Note: the PDK is modified. The flow below ran on ASAP7 with modified .lib files, in which the cells' delays, pin capacitances and power were randomly rescaled. The results are therefore not those of the original ASAP7. The other PDK files (.lef, .gds, wire RC) are unchanged.

## src/rtl/femto_spi_pkg.sv

```systemverilog
// Shared opcodes and FSM encoding for the SPI SRAM responder.
package femto_spi_pkg;

  localparam logic [7:0] SPI_OP_READ  = 8'h03;
  localparam logic [7:0] SPI_OP_WRITE = 8'h02;

  typedef enum logic [2:0] {
    IDLE,
    CMD,
    ADDR,
    RD,
    WR,
    IGNORE
  } spi_state_t;

endpackage

```

## src/rtl/femto_spi_sync_edge.sv

```systemverilog
// 2-FF synchroniser with single-cycle rise/fall pulses on the synchronised level.
module femto_spi_sync_edge (
  input  logic clk,
  input  logic resetn,
  input  logic i_async,
  output logic o_level,
  output logic o_rise,
  output logic o_fall
);

  logic [2:0] r_sync;

  // Resetting to 0 means a chip select already held low at reset release produces
  // no falling edge, so an in-flight frame is ignored.
  always_ff @(posedge clk or negedge resetn) begin
    if (!resetn) begin
      r_sync <= 3'b000;
    end else begin
      r_sync <= {r_sync[1:0], i_async};
    end
  end

  assign o_level = r_sync[1];
  assign o_rise  = r_sync[1] & ~r_sync[2];
  assign o_fall  = ~r_sync[1] & r_sync[2];

endmodule

```

## src/rtl/femto_spi_ram_responder.sv

```systemverilog
// SPI mode-0 slave decoding 23LC1024-style sequential READ/WRITE onto a
// synchronous byte-wide memory port.
module femto_spi_ram_responder #(
  parameter int ADDR_BYTES = 3,
  parameter int MEM_AW     = 17
) (
  input  logic              clk,
  input  logic              resetn,
  input  logic              spi_clk,
  input  logic              spi_cs_n,
  input  logic              spi_mosi,
  output logic              spi_miso,
  output logic [MEM_AW-1:0] mem_addr,
  output logic              mem_re,
  input  logic [7:0]        mem_rdata,
  output logic              mem_we,
  output logic [7:0]        mem_wdata
);
  import femto_spi_pkg::*;

  localparam int ADDR_BITS = 8 * ADDR_BYTES;
  localparam int CNT_W     = $clog2(ADDR_BITS + 1);

  logic w_clk_rise, w_clk_fall, w_clk_lvl_unused;
  logic w_cs_rise, w_cs_fall, w_cs_lvl_unused;
  logic w_mosi, w_mosi_rise_unused, w_mosi_fall_unused;

  spi_state_t        r_state, w_state_next;
  logic [CNT_W-1:0]  r_cnt;
  logic [MEM_AW-2:0] r_rx;
  logic [MEM_AW-1:0] w_rx_next;
  logic [MEM_AW-1:0] r_addr;
  logic [7:0]        r_tx, r_wdata;
  logic              r_is_rd, r_mem_re, r_mem_we, r_rd_pend, r_miso;
  logic              w_cnt7, w_addr_last;

  femto_spi_sync_edge u_sync_clk (
    .clk(clk), .resetn(resetn), .i_async(spi_clk),
    .o_level(w_clk_lvl_unused), .o_rise(w_clk_rise), .o_fall(w_clk_fall)
  );

  femto_spi_sync_edge u_sync_cs (
    .clk(clk), .resetn(resetn), .i_async(spi_cs_n),
    .o_level(w_cs_lvl_unused), .o_rise(w_cs_rise), .o_fall(w_cs_fall)
  );

  femto_spi_sync_edge u_sync_mosi (
    .clk(clk), .resetn(resetn), .i_async(spi_mosi),
    .o_level(w_mosi), .o_rise(w_mosi_rise_unused), .o_fall(w_mosi_fall_unused)
  );

  // Only the low MEM_AW wire-address bits matter, so the high ones simply shift out.
  assign w_rx_next   = {r_rx, w_mosi};
  assign w_cnt7      = (r_cnt == CNT_W'(7));
  assign w_addr_last = (r_cnt == CNT_W'(ADDR_BITS - 1));

  always_ff @(posedge clk or negedge resetn) begin
    if (!resetn) begin
      r_state <= IDLE;
    end else begin
      r_state <= w_state_next;
    end
  end

  always_comb begin
    w_state_next = r_state;
    if (w_cs_rise) begin
      w_state_next = IDLE;
    end else if (w_cs_fall) begin
      w_state_next = CMD;
    end else if (w_clk_rise) begin
      case (r_state)
        CMD: begin
          if (w_cnt7) begin
            if (w_rx_next[7:0] == SPI_OP_READ || w_rx_next[7:0] == SPI_OP_WRITE) begin
              w_state_next = ADDR;
            end else begin
              w_state_next = IGNORE;
            end
          end
        end
        ADDR: begin
          if (w_addr_last) begin
            w_state_next = r_is_rd ? RD : WR;
          end
        end
        default: ;
      endcase
    end
  end

  always_ff @(posedge clk or negedge resetn) begin
    if (!resetn) begin
      r_cnt     <= '0;
      r_rx      <= '0;
      r_addr    <= '0;
      r_tx      <= 8'h00;
      r_wdata   <= 8'h00;
      r_is_rd   <= 1'b0;
      r_mem_re  <= 1'b0;
      r_mem_we  <= 1'b0;
      r_rd_pend <= 1'b0;
      r_miso    <= 1'b0;
    end else begin
      r_mem_re  <= 1'b0;
      r_mem_we  <= 1'b0;
      r_rd_pend <= r_mem_re;
      if (r_rd_pend) begin
        r_tx <= mem_rdata;
      end
      // The write address stays stable for the strobe cycle and advances afterwards.
      if (r_mem_we) begin
        r_addr <= r_addr + 1'b1;
      end
      if (w_cs_rise) begin
        r_cnt     <= '0;
        r_tx      <= 8'h00;
        r_rd_pend <= 1'b0;
      end else if (w_cs_fall) begin
        r_cnt <= '0;
        r_rx  <= '0;
      end else begin
        if (w_clk_rise) begin
          r_rx  <= w_rx_next[MEM_AW-2:0];
          r_cnt <= r_cnt + 1'b1;
          case (r_state)
            CMD: begin
              if (w_cnt7) begin
                r_cnt   <= '0;
                r_is_rd <= (w_rx_next[7:0] == SPI_OP_READ);
              end
            end
            ADDR: begin
              if (w_addr_last) begin
                r_cnt    <= '0;
                r_addr   <= w_rx_next;
                r_mem_re <= r_is_rd;
              end
            end
            RD: begin
              if (w_cnt7) begin
                r_cnt    <= '0;
                r_addr   <= r_addr + 1'b1;
                r_mem_re <= 1'b1;
              end
            end
            WR: begin
              if (w_cnt7) begin
                r_cnt    <= '0;
                r_mem_we <= 1'b1;
                r_wdata  <= w_rx_next[7:0];
              end
            end
            default: ;
          endcase
        end
        if (w_clk_fall && r_state == RD) begin
          r_miso <= r_tx[7];
          r_tx   <= {r_tx[6:0], 1'b0};
        end
      end
      if (w_state_next != RD) begin
        r_miso <= 1'b0;
      end
    end
  end

  assign spi_miso  = r_miso;
  assign mem_addr  = r_addr;
  assign mem_re    = r_mem_re;
  assign mem_we    = r_mem_we;
  assign mem_wdata = r_wdata;

endmodule

```

## config.mk

```make
export PLATFORM = asap7
export DESIGN_NAME = femto_spi_ram_responder
export DESIGN_NICKNAME = d
export VERILOG_FILES = /design/src/rtl/femto_spi_pkg.sv /design/src/rtl/femto_spi_sync_edge.sv /design/src/rtl/femto_spi_ram_responder.sv
export SDC_FILE = /design/constraint.sdc
export NUM_CORES = 1
export LEC_CHECK = 0
export ABC_AREA = 1
export BUFFER_PORTS_ARGS = -buffer_cell BUFx2_ASAP7_75t_R
export CORE_MARGIN = 1
export CORE_UTILIZATION = 50
export CORNER = TC
export CTS_BUF_LIST = BUFx8_ASAP7_75t_R
export DETAILED_ROUTE_END_ITERATION = 6
export PLACE_DENSITY = 0.7
export SYNTH_ARGS = -nofsm -noshare
export SYNTH_HDL_FRONTEND = slang
export SYNTH_SLANG_ARGS = --single-unit
export TC_NLDM_LIB_FILES = /design/modified/asap7sc7p5t_AO_RVT_TT_nldm_211120.lib /design/modified/asap7sc7p5t_INVBUF_RVT_TT_nldm_220122.lib /design/modified/asap7sc7p5t_OA_RVT_TT_nldm_211120.lib /design/modified/asap7sc7p5t_SIMPLE_RVT_TT_nldm_211120.lib /design/modified/asap7sc7p5t_SEQ_RVT_TT_nldm_220123.lib
```

## constraint.sdc

```tcl
# times in ps, capacitances in fF
create_clock -name clk -period 690 [get_ports clk]
set_input_delay 138 -clock clk [delete_from_list [all_inputs] [get_ports clk]]
set_output_delay 138 -clock clk [all_outputs]
set_load 1 [all_outputs]
```

## asap7_excerpts/config.mk

```make
# Excerpt of asap7/config.mk
# The design's config.mk overrides what is set with ?=.
export DONT_USE_CELLS          = *x1p*_ASAP7* *xp*_ASAP7*
export DONT_USE_CELLS          += SDF* ICG*
export PLACE_DENSITY ?= 0.60
export MIN_ROUTING_LAYER       ?= M2
export MIN_CLK_ROUTING_LAYER   ?= M4
export MAX_ROUTING_LAYER       ?= M7
```

## asap7_excerpts/tech.lef

```lef
# Excerpt of asap7/lef/asap7_tech_1x_201209.lef
LAYER M1
  TYPE ROUTING ;
  DIRECTION VERTICAL ;
  PITCH 0.036 ;
  WIDTH 0.018 ;
END M1
LAYER M2
  TYPE ROUTING ;
  DIRECTION HORIZONTAL ;
  WIDTH 0.018 ;
  PITCH 0.045 0.036 ;
END M2
LAYER M3
  TYPE ROUTING ;
  DIRECTION VERTICAL ;
  PITCH 0.036 ;
  WIDTH 0.018 ;
END M3
LAYER M4
  TYPE ROUTING ;
  DIRECTION HORIZONTAL ;
  PITCH 0.048 ;
  WIDTH 0.024 ;
END M4
LAYER M5
  TYPE ROUTING ;
  DIRECTION VERTICAL ;
  PITCH 0.048 ;
  WIDTH 0.024 ;
END M5
LAYER M6
  TYPE ROUTING ;
  DIRECTION HORIZONTAL ;
  PITCH 0.064 ;
  WIDTH 0.032 ;
END M6
LAYER M7
  TYPE ROUTING ;
  DIRECTION VERTICAL ;
  PITCH 0.064 ;
  WIDTH 0.032 ;
  TYPE ROUTING ;
  DIRECTION VERTICAL ;
END M7
# Excerpt of asap7/lef/asap7sc7p5t_28_R_1x_220121a.lef
SITE asap7sc7p5t
  CLASS CORE ;
  SIZE 0.054 BY 0.270 ;
END asap7sc7p5t
```

## asap7_excerpts/setRC.tcl

```tcl
# Excerpt of asap7/setRC.tcl
# kohm/um and fF/um, for estimates until the routed wires are extracted.
set_layer_rc -layer M2 -resistance 4.62311E-02 -capacitance 1.84542E-01
set_layer_rc -layer M3 -resistance 3.63251E-02 -capacitance 1.53955E-01
set_layer_rc -layer M4 -resistance 2.03083E-02 -capacitance 1.89434E-01
set_layer_rc -layer M5 -resistance 1.93005E-02 -capacitance 1.71593E-01
set_layer_rc -layer M6 -resistance 1.18619E-02 -capacitance 1.76146E-01
set_layer_rc -layer M7 -resistance 1.25311E-02 -capacitance 1.47030E-01
set_wire_rc -signal -resistance 3.23151E-02 -capacitance 1.73323E-01
set_wire_rc -clock -resistance 5.13971E-02 -capacitance 1.44549E-01
```

## asap7_excerpts/modified/cells.lib

```liberty
/* modified .lib: these are not the original PDK's values */
/* An excerpt, not the whole library; the values are the modified ones that the flow read. It holds,
   for a selection of cell families, the type with the most instances after synthesis of run 1. Some
   cells of the worst setup path after layout of run 1 are included. Some of that path's arcs have
   their delay table, with only the index points near the path's slews and loads. The other tables
   are samples, cut to their first index points. Units and nominal conditions, the same in each
   file, are given once. Everything else is left out. */
/* /design/modified/asap7sc7p5t_AO_RVT_TT_nldm_211120.lib (modified) */
library (asap7sc7p5t_AO_RVT_TT_nldm_211120) {
  delay_model : table_lookup;
  capacitive_load_unit (1,ff);
  leakage_power_unit : "1pW";
  time_unit : "1ps";
  voltage_unit : "1V";
  nom_voltage : 0.7;
  lu_table_template (delay_template_7x7_x1) {
    variable_1 : input_net_transition;
    variable_2 : total_output_net_capacitance;
  }
  cell (AO21x1_ASAP7_75t_R) {
    area : 0.08748;
    leakage_power () {
      value : 134.68;
    }
    pin (Y) {
      direction : output;
      function : "(A1 * A2) + (B)";
      timing () {
        related_pin : "A1";
        timing_sense : positive_unate;
        timing_type : combinational;
        cell_rise (delay_template_7x7_x1) {
          index_1 ("5, 10");
          index_2 ("0.72, 1.44, 2.88");
          values ( \
            "17.5016, 20.9368, 27.1787", \
            "18.6646, 22.098, 28.3343" \
          );
        }
      }
    }
    pin (A1) {
      direction : input;
      capacitance : 0.467061;
    }
    pin (A2) {
      direction : input;
      capacitance : 0.478817;
    }
    pin (B) {
      direction : input;
      capacitance : 0.479419;
    }
  }
}
/* /design/modified/asap7sc7p5t_INVBUF_RVT_TT_nldm_220122.lib (modified) */
library (asap7sc7p5t_INVBUF_RVT_TT_nldm_211120) {
  lu_table_template (delay_template_7x7_x1) {
    variable_1 : input_net_transition;
    variable_2 : total_output_net_capacitance;
  }
  cell (BUFx2_ASAP7_75t_R) {
    area : 0.0729;
    leakage_power () {
      value : 126.876;
    }
    pin (Y) {
      direction : output;
      function : "A";
      timing () {
        related_pin : "A";
        timing_sense : positive_unate;
        timing_type : combinational;
        cell_fall (delay_template_7x7_x1) {
          index_1 ("40, 80, 160, 320");
          index_2 ("1.44, 2.88, 5.76");
          values ( \
            "41.4717, 45.7876, 53.0268", \
            "53.6363, 58.2862, 65.8981", \
            "70.4766, 75.6306, 83.7939", \
            "92.9193, 98.9037, 107.959" \
          );
        }
      }
    }
    pin (A) {
      direction : input;
      capacitance : 0.550307;
    }
  }
  cell (INVx1_ASAP7_75t_R) {
    area : 0.04374;
    leakage_power () {
      value : 43.9966;
    }
    pin (Y) {
      direction : output;
      function : "!A";
      timing () {
        related_pin : "A";
        timing_sense : negative_unate;
        timing_type : combinational;
        cell_fall (delay_template_7x7_x1) {
          index_1 ("80, 160, 320");
          index_2 ("2.88, 5.76, 11.52");
          values ( \
            "39.172, 55.6281, 80.2827", \
            "52.3513, 75.1994, 108.712", \
            "69.1304, 100.687, 147.12" \
          );
        }
      }
    }
    pin (A) {
      direction : input;
      capacitance : 0.446348;
    }
  }
}
/* /design/modified/asap7sc7p5t_OA_RVT_TT_nldm_211120.lib (modified) */
library (asap7sc7p5t_OA_RVT_TT_nldm_211120) {
  lu_table_template (delay_template_7x7_x1) {
    variable_1 : input_net_transition;
    variable_2 : total_output_net_capacitance;
  }
  power_lut_template (power_template_7x7_x1) {
    variable_1 : input_transition_time;
    variable_2 : total_output_net_capacitance;
  }
  cell (OAI21x1_ASAP7_75t_R) {
    area : 0.11664;
    leakage_power () {
      value : 165.3;
    }
    pin (Y) {
      direction : output;
      function : "(!A1 * !A2) + (!B)";
      timing () {
        related_pin : "A1";
        timing_sense : negative_unate;
        timing_type : combinational;
        cell_rise (delay_template_7x7_x1) {
          index_1 ("5, 10, 20");
          index_2 ("0.72, 1.44, 2.88");
          values ( \
            "10.9515, 13.9723, 19.9674", \
            "12.5595, 15.6106, 21.6436", \
            "15.8949, 19.1044, 25.1584" \
          );
        }
      }
      internal_power () {
        related_pin : "B";
        when : "(!A1 * A2)";
        rise_power (power_template_7x7_x1) {
          index_1 ("5, 10");
          index_2 ("0.72, 1.44, 2.88");
          values ( \
            "0.258412, 0.261188, 0.265647", \
            "0.250885, 0.255912, 0.257739" \
          );
        }
      }
    }
    pin (A1) {
      direction : input;
      capacitance : 0.8343;
    }
    pin (A2) {
      direction : input;
      capacitance : 0.714373;
    }
    pin (B) {
      direction : input;
      capacitance : 0.938018;
    }
  }
}
/* /design/modified/asap7sc7p5t_SIMPLE_RVT_TT_nldm_211120.lib (modified) */
library (asap7sc7p5t_SIMPLE_RVT_TT_nldm_211120) {
  lu_table_template (delay_template_7x7_x1) {
    variable_1 : input_net_transition;
    variable_2 : total_output_net_capacitance;
  }
  power_lut_template (power_template_7x7_x1) {
    variable_1 : input_transition_time;
    variable_2 : total_output_net_capacitance;
  }
  cell (AND3x1_ASAP7_75t_R) {
    area : 0.08748;
    leakage_power () {
      value : 90.684;
    }
    pin (Y) {
      direction : output;
      function : "(A * B * C)";
      timing () {
        related_pin : "A";
        timing_sense : positive_unate;
        timing_type : combinational;
        cell_rise (delay_template_7x7_x1) {
          index_1 ("5, 10, 20");
          index_2 ("0.72, 1.44");
          values ( \
            "18.1797, 21.319", \
            "19.2552, 22.4338", \
            "21.634, 24.7213" \
          );
        }
      }
    }
    pin (A) {
      direction : input;
      capacitance : 0.631038;
    }
    pin (B) {
      direction : input;
      capacitance : 0.591726;
    }
    pin (C) {
      direction : input;
      capacitance : 0.59095;
    }
  }
  cell (NAND2x1_ASAP7_75t_R) {
    area : 0.08748;
    leakage_power () {
      value : 88.4984;
    }
    pin (Y) {
      direction : output;
      function : "(!A) + (!B)";
      timing () {
        related_pin : "A";
        timing_sense : negative_unate;
        timing_type : combinational;
        cell_rise (delay_template_7x7_x1) {
          index_1 ("5, 10, 20");
          index_2 ("0.72, 1.44");
          values ( \
            "14.0091, 18.0108", \
            "16.3249, 20.4579", \
            "21.2634, 25.3186" \
          );
        }
      }
    }
    pin (A) {
      direction : input;
      capacitance : 1.0793;
    }
    pin (B) {
      direction : input;
      capacitance : 1.07946;
    }
  }
  cell (NOR2x1_ASAP7_75t_R) {
    area : 0.08748;
    leakage_power () {
      value : 99.296;
    }
    pin (Y) {
      direction : output;
      function : "(!A * !B)";
      timing () {
        related_pin : "A";
        timing_sense : negative_unate;
        timing_type : combinational;
        cell_rise (delay_template_7x7_x1) {
          index_1 ("5, 10, 20");
          index_2 ("0.72, 1.44");
          values ( \
            "9.78094, 12.7377", \
            "11.3655, 14.3456", \
            "13.8814, 17.1975" \
          );
        }
      }
      internal_power () {
        related_pin : "B";
        rise_power (power_template_7x7_x1) {
          index_1 ("5, 10, 20");
          index_2 ("0.72, 1.44, 2.88");
          values ( \
            "0.223519, 0.2279, 0.231048", \
            "0.216433, 0.223173, 0.225043", \
            "0.211567, 0.215159, 0.21915" \
          );
        }
      }
    }
    pin (A) {
      direction : input;
      capacitance : 0.921251;
    }
    pin (B) {
      direction : input;
      capacitance : 0.935806;
    }
  }
  cell (OR2x2_ASAP7_75t_R) {
    area : 0.08748;
    leakage_power () {
      value : 118.647;
    }
    pin (Y) {
      direction : output;
      function : "(A) + (B)";
      timing () {
        related_pin : "A";
        timing_sense : positive_unate;
        timing_type : combinational;
        cell_rise (delay_template_7x7_x1) {
          index_1 ("5, 10");
          index_2 ("1.44, 2.88, 5.76");
          values ( \
            "19.9984, 23.645, 30.1682", \
            "21.9053, 25.569, 32.0953" \
          );
        }
      }
    }
    pin (A) {
      direction : input;
      capacitance : 0.471247;
    }
    pin (B) {
      direction : input;
      capacitance : 0.484311;
    }
  }
  cell (TIEHIx1_ASAP7_75t_R) {
    area : 0.04374;
    leakage_power () {
      value : 0.534868;
    }
    pin (H) {
      direction : output;
      function : "1";
    }
  }
  cell (XOR2x2_ASAP7_75t_R) {
    area : 0.16038;
    leakage_power () {
      value : 208.187;
    }
    pin (Y) {
      direction : output;
      function : "(A * !B) + (!A * B)";
      timing () {
        related_pin : "A";
        timing_sense : positive_unate;
        timing_type : combinational;
        when : "!B";
        cell_rise (delay_template_7x7_x1) {
          index_1 ("5, 10, 20");
          index_2 ("1.44, 2.88");
          values ( \
            "31.8043, 37.1982", \
            "33.4698, 38.86", \
            "36.558, 41.9231" \
          );
        }
      }
    }
    pin (A) {
      direction : input;
      capacitance : 0.985296;
    }
    pin (B) {
      direction : input;
      capacitance : 1.04007;
    }
  }
}
/* /design/modified/asap7sc7p5t_SEQ_RVT_TT_nldm_220123.lib (modified) */
library (asap7sc7p5t_SEQ_RVT_TT_nldm_220123) {
  lu_table_template (delay_template_7x7) {
    variable_1 : input_net_transition;
    variable_2 : total_output_net_capacitance;
  }
  power_lut_template (passive_power_template_7x1) {
    variable_1 : input_transition_time;
  }
  cell (DFFASRHQNx1_ASAP7_75t_R) {
    area : 0.37908;
    leakage_power () {
      value : 210.645;
    }
    pin (QN) {
      direction : output;
      function : "IQN";
      timing () {
        related_pin : "CLK";
        timing_sense : non_unate;
        timing_type : rising_edge;
        cell_rise (delay_template_7x7) {
          index_1 ("20, 40");
          index_2 ("5.76, 11.52");
          values ( \
            "108.614, 139.96", \
            "115.81, 147.125" \
          );
        }
      }
    }
    pin (CLK) {
      direction : input;
      capacitance : 0.430496;
      internal_power () {
        when : "(!D * !RESETN * !SETN * !QN)";
        rise_power (passive_power_template_7x1) {
          index_1 ("5, 10, 20");
          values ( \
            "0.18691, 0.184876, 0.18146" \
          );
        }
      }
    }
    pin (D) {
      direction : input;
      capacitance : 0.522361;
    }
    pin (RESETN) {
      direction : input;
      capacitance : 0.688005;
    }
    pin (SETN) {
      direction : input;
      capacitance : 1.00389;
    }
    ff (IQN,IQNN) {
      clear : "!SETN";
      clocked_on : "CLK";
      next_state : "!D";
      preset : "!RESETN";
    }
  }
}
```

The following results are with the modified .lib, not the original.
* Cells and area after synthesis of run 1, for the excerpt's cell types *
instances and area
  library cell                   count  total area (µm²)
  INVx1                          82     3.587
  DFFASRHQNx1                    70     26.536
  NOR2x1                         52     4.549
  AO21x1                         42     3.674
  OAI21x1                        40     4.666
  AND3x1                         29     2.537
  BUFx2                          26     1.895
  NAND2x1                        17     1.487
  XOR2x2                         6      0.962
  OR2x2                          1      0.087
  TIEHIx1                        1      0.044
  types not in the excerpt (24)  125    14.332
  total                          491    64.356

* Worst setup path after layout of run 1, arc by arc *
Loads are pin plus wire capacitance. Wire resistance can move a delay away from a plain table lookup.

launch
  path type = reg-to-output
  launch clock arrival = 77.4 ps

arcs
  library cell  pins       transitions   input wire delay (ps)  input slew (ps)  fanout  output load (fF)  cell delay (ps)
  DFFASRHQNx1   CLK -> QN  rise -> rise  0.0                    20.4             11      11.45             139.2
  INVx1         A -> Y     rise -> fall  0.6                    147.6            12      11.01             100.6
  BUFx2         A -> Y     fall -> fall  2.2                    128.8            1       1.11              62.8

at the end point
  arrival time = 382.9 ps
  required time = 552.0 ps
  path slack = 169.1 ps

The following results are with the modified .lib, not the original.
==> results of run 1 <==
[state kept, by name, indices dropped and copies added, names as in the netlist]
register            flops
u_sync_cs.r_sync        3
mem_wdata               8
r_tx                    8
r_rd_pend               1
mem_re                  1
mem_we                  1
spi_miso                1
mem_addr               17
r_is_rd                 1
r_cnt                   5
r_rx                   16
u_sync_clk.r_sync       3
u_sync_mosi.r_sync      2
r_state                 3
[routing by layer]
layer	global-route usage (%)	vias to the layer above	share of wire, %
M2	19.1	2512	37
M3	18.8	231	52
M5	2.53	0	2.5
M1	-	1707	-
M7	0	-	0
M4	2.46	37	8.4
M6	0	0	0
[worst max-delay path by stage]
| stage | endpoint | slack (ps) | depth (start not counted) |
|---|---|---|---|
| finish | mem_we | 169 | 2 |
| global route | mem_we | 156 | 2 |
| CTS | mem_we | 167 | 2 |
| detailed placement | mem_we | 254 | 2 |
| global placement | mem_we | 262 | 2 |
| floorplan | mem_addr[13] | 379 | 8 |
[critical path, cell delays in order, from the launching register on]
cell and delay, ps:
DFFASRHQNx1 139, INVx1 101, BUFx2 63
[area by class of cell]
cell class | count | area (um2) | share of cell area, %
Clock buffer | 9 | 1.57 | 2.19
Clock inverter | 7 | 0.467 | 0.649
Inverter | 87 | 3.94 | 5.47
Multi-Input combinational cell | 299 | 30.9 | 42.9
Sequential cell | 70 | 26.5 | 36.9
Tap cell | 82 | 2.39 | 3.32
Tie cell | 70 | 3.06 | 4.26
Timing Repair Buffer | 42 | 3.11 | 4.32
[cell families (layout without fill, tap and decap cells)]
logic type,after synthesis,count (layout)
and+or+nand+nor,139,139
buffers and inverters,121,145
DFF,70,70
xor gates and xnor gates,7,7
other,1,70
AOI/OAI and AO/OA,153,153
[power by group through the flow]
stage / combinational [uW] / sequential (uW) / clock [uW]
floorplan: 13.3 / 52.3 / 0
global placement: 17.0 / 52.3 / 0
detailed placement: 17.2 / 52.4 / 0
CTS: 17.2 / 50.9 / 76.1
global route: 18.6 / 51.0 / 79.9
finish: 17.3 / 50.9 / 74.9
[metrics by stage]
step | hold WS, ps | worst slack (ps) | cells
5_1_grt | 58.0 | 156 | 666
4_1_cts | 59.1 | 167 | 666
2_1_floorplan | 59.1 | 379 | 560
3_5_place_dp | 60.1 | 254 | 650
3_3_place_gp | 59.6 | 262 | 650
6_report | 58.7 | 169 | 666
[cell usage in the layout, fill, tap and decap left out, types with 2 or more instances in the layout]
cell / Yosys / layout
AO22x1: 4 / 4
AND2x2: 23 / 23
AO21x1: 42 / 42
INVx3: 1 / 5
AOI21x1: 30 / 30
NOR2x1: 52 / 52
INVx2: 3 / 6
OAI22x1: 2 / 2
NAND3x1: 2 / 2
OAI21x1: 40 / 40
BUFx3: 5 / 3
XOR2x2: 6 / 6
AO32x1: 17 / 17
TIEHIx1: 1 / 70
AND3x2: 2 / 2
DFFASRHQNx1: 70 / 70
BUFx2: 26 / 39
BUFx8: 0 / 9
NOR2x2: 3 / 3
AOI22x1: 6 / 6
INVx1: 82 / 82
AND4x1: 5 / 5
OA21x2: 9 / 9
AND3x1: 29 / 29
NAND2x1: 17 / 17
AND2x4: 3 / 3
==> results.json, run 1 <==
{
  "ctsHoldBuffers": 0,
  "leakagePower_uw": 0.0540,
  "ys_types": 35,
  "synth_compound_area_share_pct": 26.3,
  "port_buffers": 40,
  "synthTopCellsByCount": "82 x INVx1, 70 x DFFASRHQNx1, 52 x NOR2x1",
  "rsz0062_at_grt": "false",
  "synthMostInstantiatedCell": "INVx1",
  "grt_max_degree": 43,
  "io_pins": 41,
  "seq_power_share_pct": 35.6,
  "clk_latency_ps": 78,
  "yosysSeqAreaShare_pct": 41.2,
  "wl_mm": 1.23,
  "power_uw": 143,
  "timing.rr.start": "mem_we",
  "fmax_mhz": 1920,
  "cts_tree": "done",
  "wl_m4_um": 104,
  "dp_hpwl_um": 891,
  "final_antenna_net_count": 0,
  "netSwitchingPower_uw": 57.0,
  "crit_start": "mem_we",
  "max-cap-violations": 0,
  "place_area_um2": 69.9,
  "synth_cells": 491,
  "layout_min_cycle_time_ps": 521,
  "area_delta_synth_final_pct": 11.8,
  "powerDensity_mw_per_mm2": 1990,
  "crit_path_max_fanout": 12,
  "design.core.area_um2": 125,
  "path_class": "reg -> out",
  "synth_area_um2": 64.4,
  "ys.flop_type": "DFFASRHQNx1",
  "yosys-top-cells-area": "DFFASRHQNx1 41%, OAI21x1 7.2%, NOR2x1 7.1%",
  "required_ps": 552,
  "status": "finished, final reports clean",
  "synth_xor_area_share_pct": 1.74,
  "cts_inserted_buffers": 9,
  "ys_ff_latch": 70,
  "wl_m3_um": 644,
  "clockBufferDepth": 2,
  "drt_iter0_markers": 64,
  "dieArea_um2": 178,
  "switching_share_pct": 39.8,
  "ff2ff_path_depth": 7,
  "placementRows": 41,
  "grt-ovfl-total": 0,
  "grt_pass1_vias": 4330,
  "cp.arrival_ps": 383,
  "grt_pass1_wl_mm": 2.01,
  "root_buffer": "BUFx8",
  "die_y_um": 13.3,
  "finClkSkew_ps": 5.32,
  "finalSetupViolations": 0,
  "cts_setup_buffers": 0,
  "comb_power_share_pct": 12.1,
  "vias": 4487,
  "yosys_warnings": 1,
  "cts-resized-gates": 0,
  "antenna_cells": 0,
  "cts.sinks": 70,
  "tns_ps": 0,
  "avgSynthCellArea_um2": 0.131,
  "clk_pin_slew_ps": 20,
  "hold_viol": 0,
  "stdcell_area_um2": 71.9,
  "finalCritPeriodShare_pct": 75.5,
  "maxSlewHeadroom_pct": 49.1,
  "reg2reg_to": "mem_addr[11]",
  "die_w_um": 13.3,
  "htreeDepth": 3,
  "first_pass_iters": 4,
  "hold_class": "reg -> reg",
  "min_from": "u_sync_cs.r_sync[0]",
  "worstMarginPinSlew_ps": 163,
  "wl_m2_um": 451,
  "gp_congestion": 0.515,
  "start_util_pct": 51.5,
  "async_flop_share_pct": 100,
  "pwr-share-clk_pct": 52.3,
  "final_util_pct": 57.6,
  "p_int_uw": 86.1,
  "nets": 592,
  "fillers": 687,
  "vdd_drop_max_uv": 1300,
  "synthAdderAreaFrac_pct": 0,
  "hold_depth": 1,
  "crit_path_end_kind": "output port",
  "maxSlewViolCount": 0,
  "netlist.area_leader.share_pct": 41.2,
  "critPathLaunchType": "flip-flop",
  "drc": 0,
  "routed_wire_length_per_instance_um": 1.85,
  "synth.largest_area_cell": "DFFASRHQNx1",
  "synth_comb_area_leader": "compound AO/OA/AOI/OAI gates",
  "vias_per_cell": 6.74,
  "min_to": "u_sync_cs.r_sync[1]",
  "drive_above_1_share_pct": 19.2,
  "grtUsageTotal_pct": 8.79,
  "rrSetupSlack_ps": 257,
  "synth-simple-area-share_pct": 19.9
}
Power figures use the tool's default switching activity.
==> run 2, diff against run 1 <==
- PLACE_DENSITY: 0.7 -> 0.73
- clock period: 690 -> 415 ps (I/O delays scaled with it)
The following results are with the modified .lib, not the original.
==> run 2 against run 1 <==
Compared with the run above: combinational power grew 69%; largest power group unchanged; hold slack lost 49 ps; routed wire length shrank 3.5%; highest routed layer unchanged; utilization grew 0.27 points; clock-buffer cell count is the same; die area is the same; register-to-register slack lost 210 ps.
==> results.json, run 2 (synthesis results as in run 1) <==
{
  "gp_congestion": 0.523,
  "worstMarginPinSlew_ps": 187,
  "cts.sinks": 70,
  "crit_path_end_kind": "output port",
  "clk_latency_ps": 75,
  "grtUsageTotal_pct": 8.65,
  "power_uw": 231,
  "dp_hpwl_um": 878,
  "final_cells": 669,
  "place_inst": 654,
  "clk_pin_slew_ps": 19,
  "drc": 0,
  "antenna_cells": 0,
  "area_delta_synth_final_pct": 12.3,
  "grt-ovfl-total": 0,
  "routed_wire_length_per_instance_um": 1.78,
  "wl_mm": 1.19,
  "critPathLaunchType": "flip-flop",
  "finClkSkew_ps": 3.35,
  "grt_pass1_vias": 4295,
  "final_util_pct": 57.8,
  "maxSlewHeadroom_pct": 41.6,
  "grt_max_degree": 45,
  "drive_above_1_share_pct": 19.1,
  "hold_viol": 0,
  "powerDensity_mw_per_mm2": 3190,
  "io_pins": 41,
  "crit_path_max_fanout": 17,
  "leakagePower_uw": 0.0548,
  "htreeDepth": 3,
  "die_w_um": 13.3,
  "final_common_cell": "INVx1",
  "root_buffer": "BUFx8",
  "dieArea_um2": 178,
  "start_util_pct": 51.5,
  "fmax_mhz": 2670,
  "layout_min_cycle_time_ps": 374,
  "vias_per_cell": 6.81,
  "final_cell_mix": "85 x INVx1, 70 x DFFASRHQNx1, 70 x TIEHIx1, 52 x NOR2x1, 42 x AO21x1",
  "final_antenna_net_count": 0,
  "die_y_um": 13.3,
  "stdcell_area_um2": 72.3,
  "design.core.area_um2": 125,
  "hold_class": "in -> reg",
  "place_area_um2": 70.4,
  "cp.arrival_ps": 291,
  "max-cap-violations": 0,
  "port_buffers": 40,
  "path_class": "reg -> out",
  "finalSetupViolations": 0,
  "first_pass_iters": 2,
  "tns_ps": 0,
  "vias": 4558,
  "clockBufferDepth": 2,
  "cts_tree": "done",
  "placementRows": 41,
  "drt_iter0_markers": 58,
  "ctsHoldBuffers": 0,
  "status": "finished, final reports clean",
  "maxSlewViolCount": 0,
  "rsz0062_at_grt": "false",
  "largest_reg_flops": 17,
  "vdd_drop_max_uv": 2140,
  "grt_pass1_wl_mm": 2.00,
  "cts_inserted_buffers": 9,
  "finalCritPeriodShare_pct": 90.1,
  "required_ps": 332,
  "nets": 596
}
-- run 2: worst paths after layout --
path                                  endpoint  cells after the start  slack, ps                start
max reg2reg                        mem_addr[7]                      7         44             r_cnt[0]
min reg2reg                u_sync_cs.r_sync[1]                      1         58  u_sync_cs.r_sync[0]
min in group asynchronous         mem_addr[13]                      1         24               resetn
max                                     mem_we                      3         41               mem_we
max in group asynchronous              r_rx[0]                      2        268               resetn
min                        u_sync_cs.r_sync[0]                      1          9             spi_cs_n
-- run 2: through the flow --
stage | setup slack, ps | hold slack, ps
after floorplan | 104 | 55.7
after global placement | 50.1 | 59.1
after detailed placement | 45.8 | 59.9
after CTS | 18.9 | 6.87
after global routing | 24.9 | 3.74
final | 41.0 | 9.22
-- run 2: what timing repair did --
item / 4_1_cts / 5_1_grt
resized for setup: 0 / 1
setup buffers: 0 / 0
setup endpoints to repair: 0 / 1
-- run 2: final cells by class --
cell class | instances | area, um2
flip-flops and latches | 70 | 26.5
well taps | 82 | 2.39
inverters | 87 | 3.95
clock buffers | 9 | 1.57
fillers | 678 | 52.7
tie cells | 70 | 3.06
clock inverters | 6 | 0.321
repair buffers | 46 | 3.57
multi-input cells | 299 | 30.9
-- run 2: worst max-delay path, cell delays in order (launching register included) --
cell	delay, ps
DFFASRHQNx1	83
INVx2	38
BUFx6f	50
BUFx2	40
-- run 2: per-layer routing --
metal	routed length [um]	track usage [%]	part of all wire, %	vias up
M7	0	0	0	-
M1	-	-	-	1714
M6	0	0	0	0
M4	103	2.10	8.7	34
M2	439	19.2	37	2550
M5	33	3.06	2.8	0
M3	611	17.9	51	260
-- run 2: power breakdown --
| part | leakage (uW) | internal [uW] | switching [uW] |
|---|---|---|---|
| Sequential | 0.00744 | 82.7 | 1.99 |
| Combinational | 0.0451 | 7.79 | 21.3 |
| Clock | 0.00222 | 51.5 | 65.1 |
| Total | 0.0548 | 142 | 88.4 |
==> run 3, diff against run 2 <==
- PLACE_DENSITY: 0.73 -> 0.7
- clock period: 415 -> 410 ps (I/O delays scaled with it)
The following results are with the modified .lib, not the original.
==> run 3 against run 2 <==
Compared with the run above: sequential power up 1%; total power up 1.6%; utilization up 0.058 points; register-to-register slack better by 29 ps; die area unchanged; cell count up 0.15%; clock power about the same; routed wire length up 1.3%; critical path type unchanged; clock-buffer cell count unchanged; critical path depth unchanged; sequential share of layout area about the same; setup slack worse by 11 ps.
==> results.json, run 3 (synthesis results as in run 1) <==
{
  "finalCritPeriodShare_pct": 92.6,
  "clk_latency_ps": 76,
  "clockBufferDepth": 2,
  "htreeDepth": 3,
  "drt_iter0_markers": 72,
  "cts_inserted_buffers": 9,
  "first_pass_iters": 4,
  "slowest_stage": "DFFASRHQNx1",
  "layout_min_cycle_time_ps": 380,
  "finalSetupViolations": 0,
  "wl_m2_um": 448,
  "gp_congestion": 0.528,
  "grt_max_degree": 37,
  "finClkSkew_ps": 4.67,
  "rrSetupSlack_ps": 73,
  "design.core.area_um2": 125,
  "vias": 4429,
  "timing.rr.start": "u_sync_cs.r_sync[2]",
  "die_y_um": 13.3,
  "routed_wire_length_per_instance_um": 1.80,
  "antenna_cells": 0,
  "cts-resized-gates": 0,
  "status": "finished, final reports clean",
  "wl_m4_um": 101,
  "min_from": "spi_mosi",
  "io_pins": 41,
  "crit_path_max_incr_delay_ps": 78,
  "grtUsageTotal_pct": 8.63,
  "dp_hpwl_um": 881,
  "clk_pin_slew_ps": 19,
  "grt_pass1_vias": 4197,
  "drc": 0,
  "cp.arrival_ps": 298,
  "tns_ps": 0,
  "largest_reg_flops": 17,
  "min_to": "u_sync_mosi.r_sync[0]",
  "drive_above_1_share_pct": 19.4,
  "place_area_um2": 70.5,
  "wl_mm": 1.20,
  "root_buffer": "BUFx8",
  "path_cells": "INVx1, BUFx3, BUFx2",
  "nets": 598,
  "critPathLaunchType": "flip-flop",
  "powerDensity_mw_per_mm2": 3240,
  "rsz0062_at_grt": "false",
  "placementRows": 41,
  "wl_m3_um": 624,
  "cts_tree": "done",
  "worst_slack_ps": 30.2,
  "cts.sinks": 70,
  "hold_class": "in -> reg",
  "ctsHoldBuffers": 0,
  "hold_depth": 1,
  "fmax_mhz": 2630,
  "final_antenna_net_count": 0,
  "final_common_cell": "INVx1",
  "grt-ovfl-total": 0,
  "crit_path_max_fanout": 24,
  "port_buffers": 40,
  "leakagePower_uw": 0.0549,
  "required_ps": 328,
  "maxSlewViolCount": 0,
  "area_delta_synth_final_pct": 12.4,
  "die_w_um": 13.3,
  "crit_buf_inv": 3,
  "worstMarginPinSlew_ps": 151,
  "post-place-ws_ps": 78.7,
  "dieArea_um2": 178,
  "final_cell_mix": "84 x INVx1, 70 x DFFASRHQNx1, 70 x TIEHIx1, 52 x NOR2x1, 42 x AO21x1",
  "cts_setup_buffers": 0,
  "cp_top_family": "buffers and inverters",
  "vdd_drop_max_uv": 2310,
  "crit_path_end_kind": "output port",
  "grt_pass1_wl_mm": 1.97,
  "hold_viol": 0,
  "place_inst": 656,
  "reg2reg_to": "mem_addr[9]",
  "maxSlewHeadroom_pct": 53.0,
  "stdcell_area_um2": 72.3,
  "path_class": "reg -> out",
  "fin_hold_ws_ps": 7.28,
  "start_util_pct": 51.5,
  "ff2ff_path_depth": 7,
  "max-cap-violations": 0,
  "vias_per_cell": 6.61,
  "final_cells": 670
}
## run 3: cell count changes in the layout (fill, tap and decap cells not counted), sizes merged
cell  before  now
BUF       55   57
INV       93   92
## run 3: worst reg2reg max path, stage by stage (launching register included)
cell	delay, ps
DFFASRHQNx1	93
AND2x4	33
NOR2x2	14
AND2x4	24
AND3x1	57
INVx2	50
NAND3x1	41
OAI21x1	16
## run 3: worst max path at each step
| stage | start | end | cells past startpoint |
|---|---|---|---|
| after CTS | mem_we | mem_we | 3 |
| after detailed placement | r_cnt[0] | mem_addr[14] | 8 |
| after global placement | u_sync_cs.r_sync[2] | mem_addr[9] | 7 |
| after floorplan | r_cnt[0] | mem_addr[13] | 8 |
| after global routing | mem_we | mem_we | 3 |
| final | mem_we | mem_we | 3 |
## run 3: per-layer routing
| layer | track usage [%] | part of all wire [%] |
|---|---|---|
| M6 | 0 | 0 |
| M3 | 17.9 | 52 |
| M7 | 0 | 0 |
| M2 | 19.1 | 37 |
| M5 | 2.62 | 2.5 |
| M4 | 2.53 | 8.4 |
## run 3: power by group
part | leakage, uW | internal, uW | switching [uW] | total (uW)
clock network | 0.00222 | 52.1 | 66.6 | 119
registers | 0.00744 | 83.7 | 2.02 | 85.7
logic | 0.0452 | 8.00 | 21.7 | 29.7
total | 0.0549 | 144 | 90.3 | 234
## run 3: layout make-up
cell class	instances	area (um2)
Tap cell	82	2.39
Timing Repair Buffer	48	3.69
Multi-Input combinational cell	299	30.9
Inverter	87	3.94
Tie cell	70	3.06
Clock inverter	5	0.292
Sequential cell	70	26.5
Clock buffer	9	1.57
Fill cell	692	52.6
## run 3: metrics by stage
stage | total power [uW] | utilization (%)
after floorplan | 110 | -
after global placement | 117 | 56.4
after detailed placement | 118 | 56.4
after CTS | 238 | 57.9
after global routing | 246 | 57.9
final | 234 | 57.9
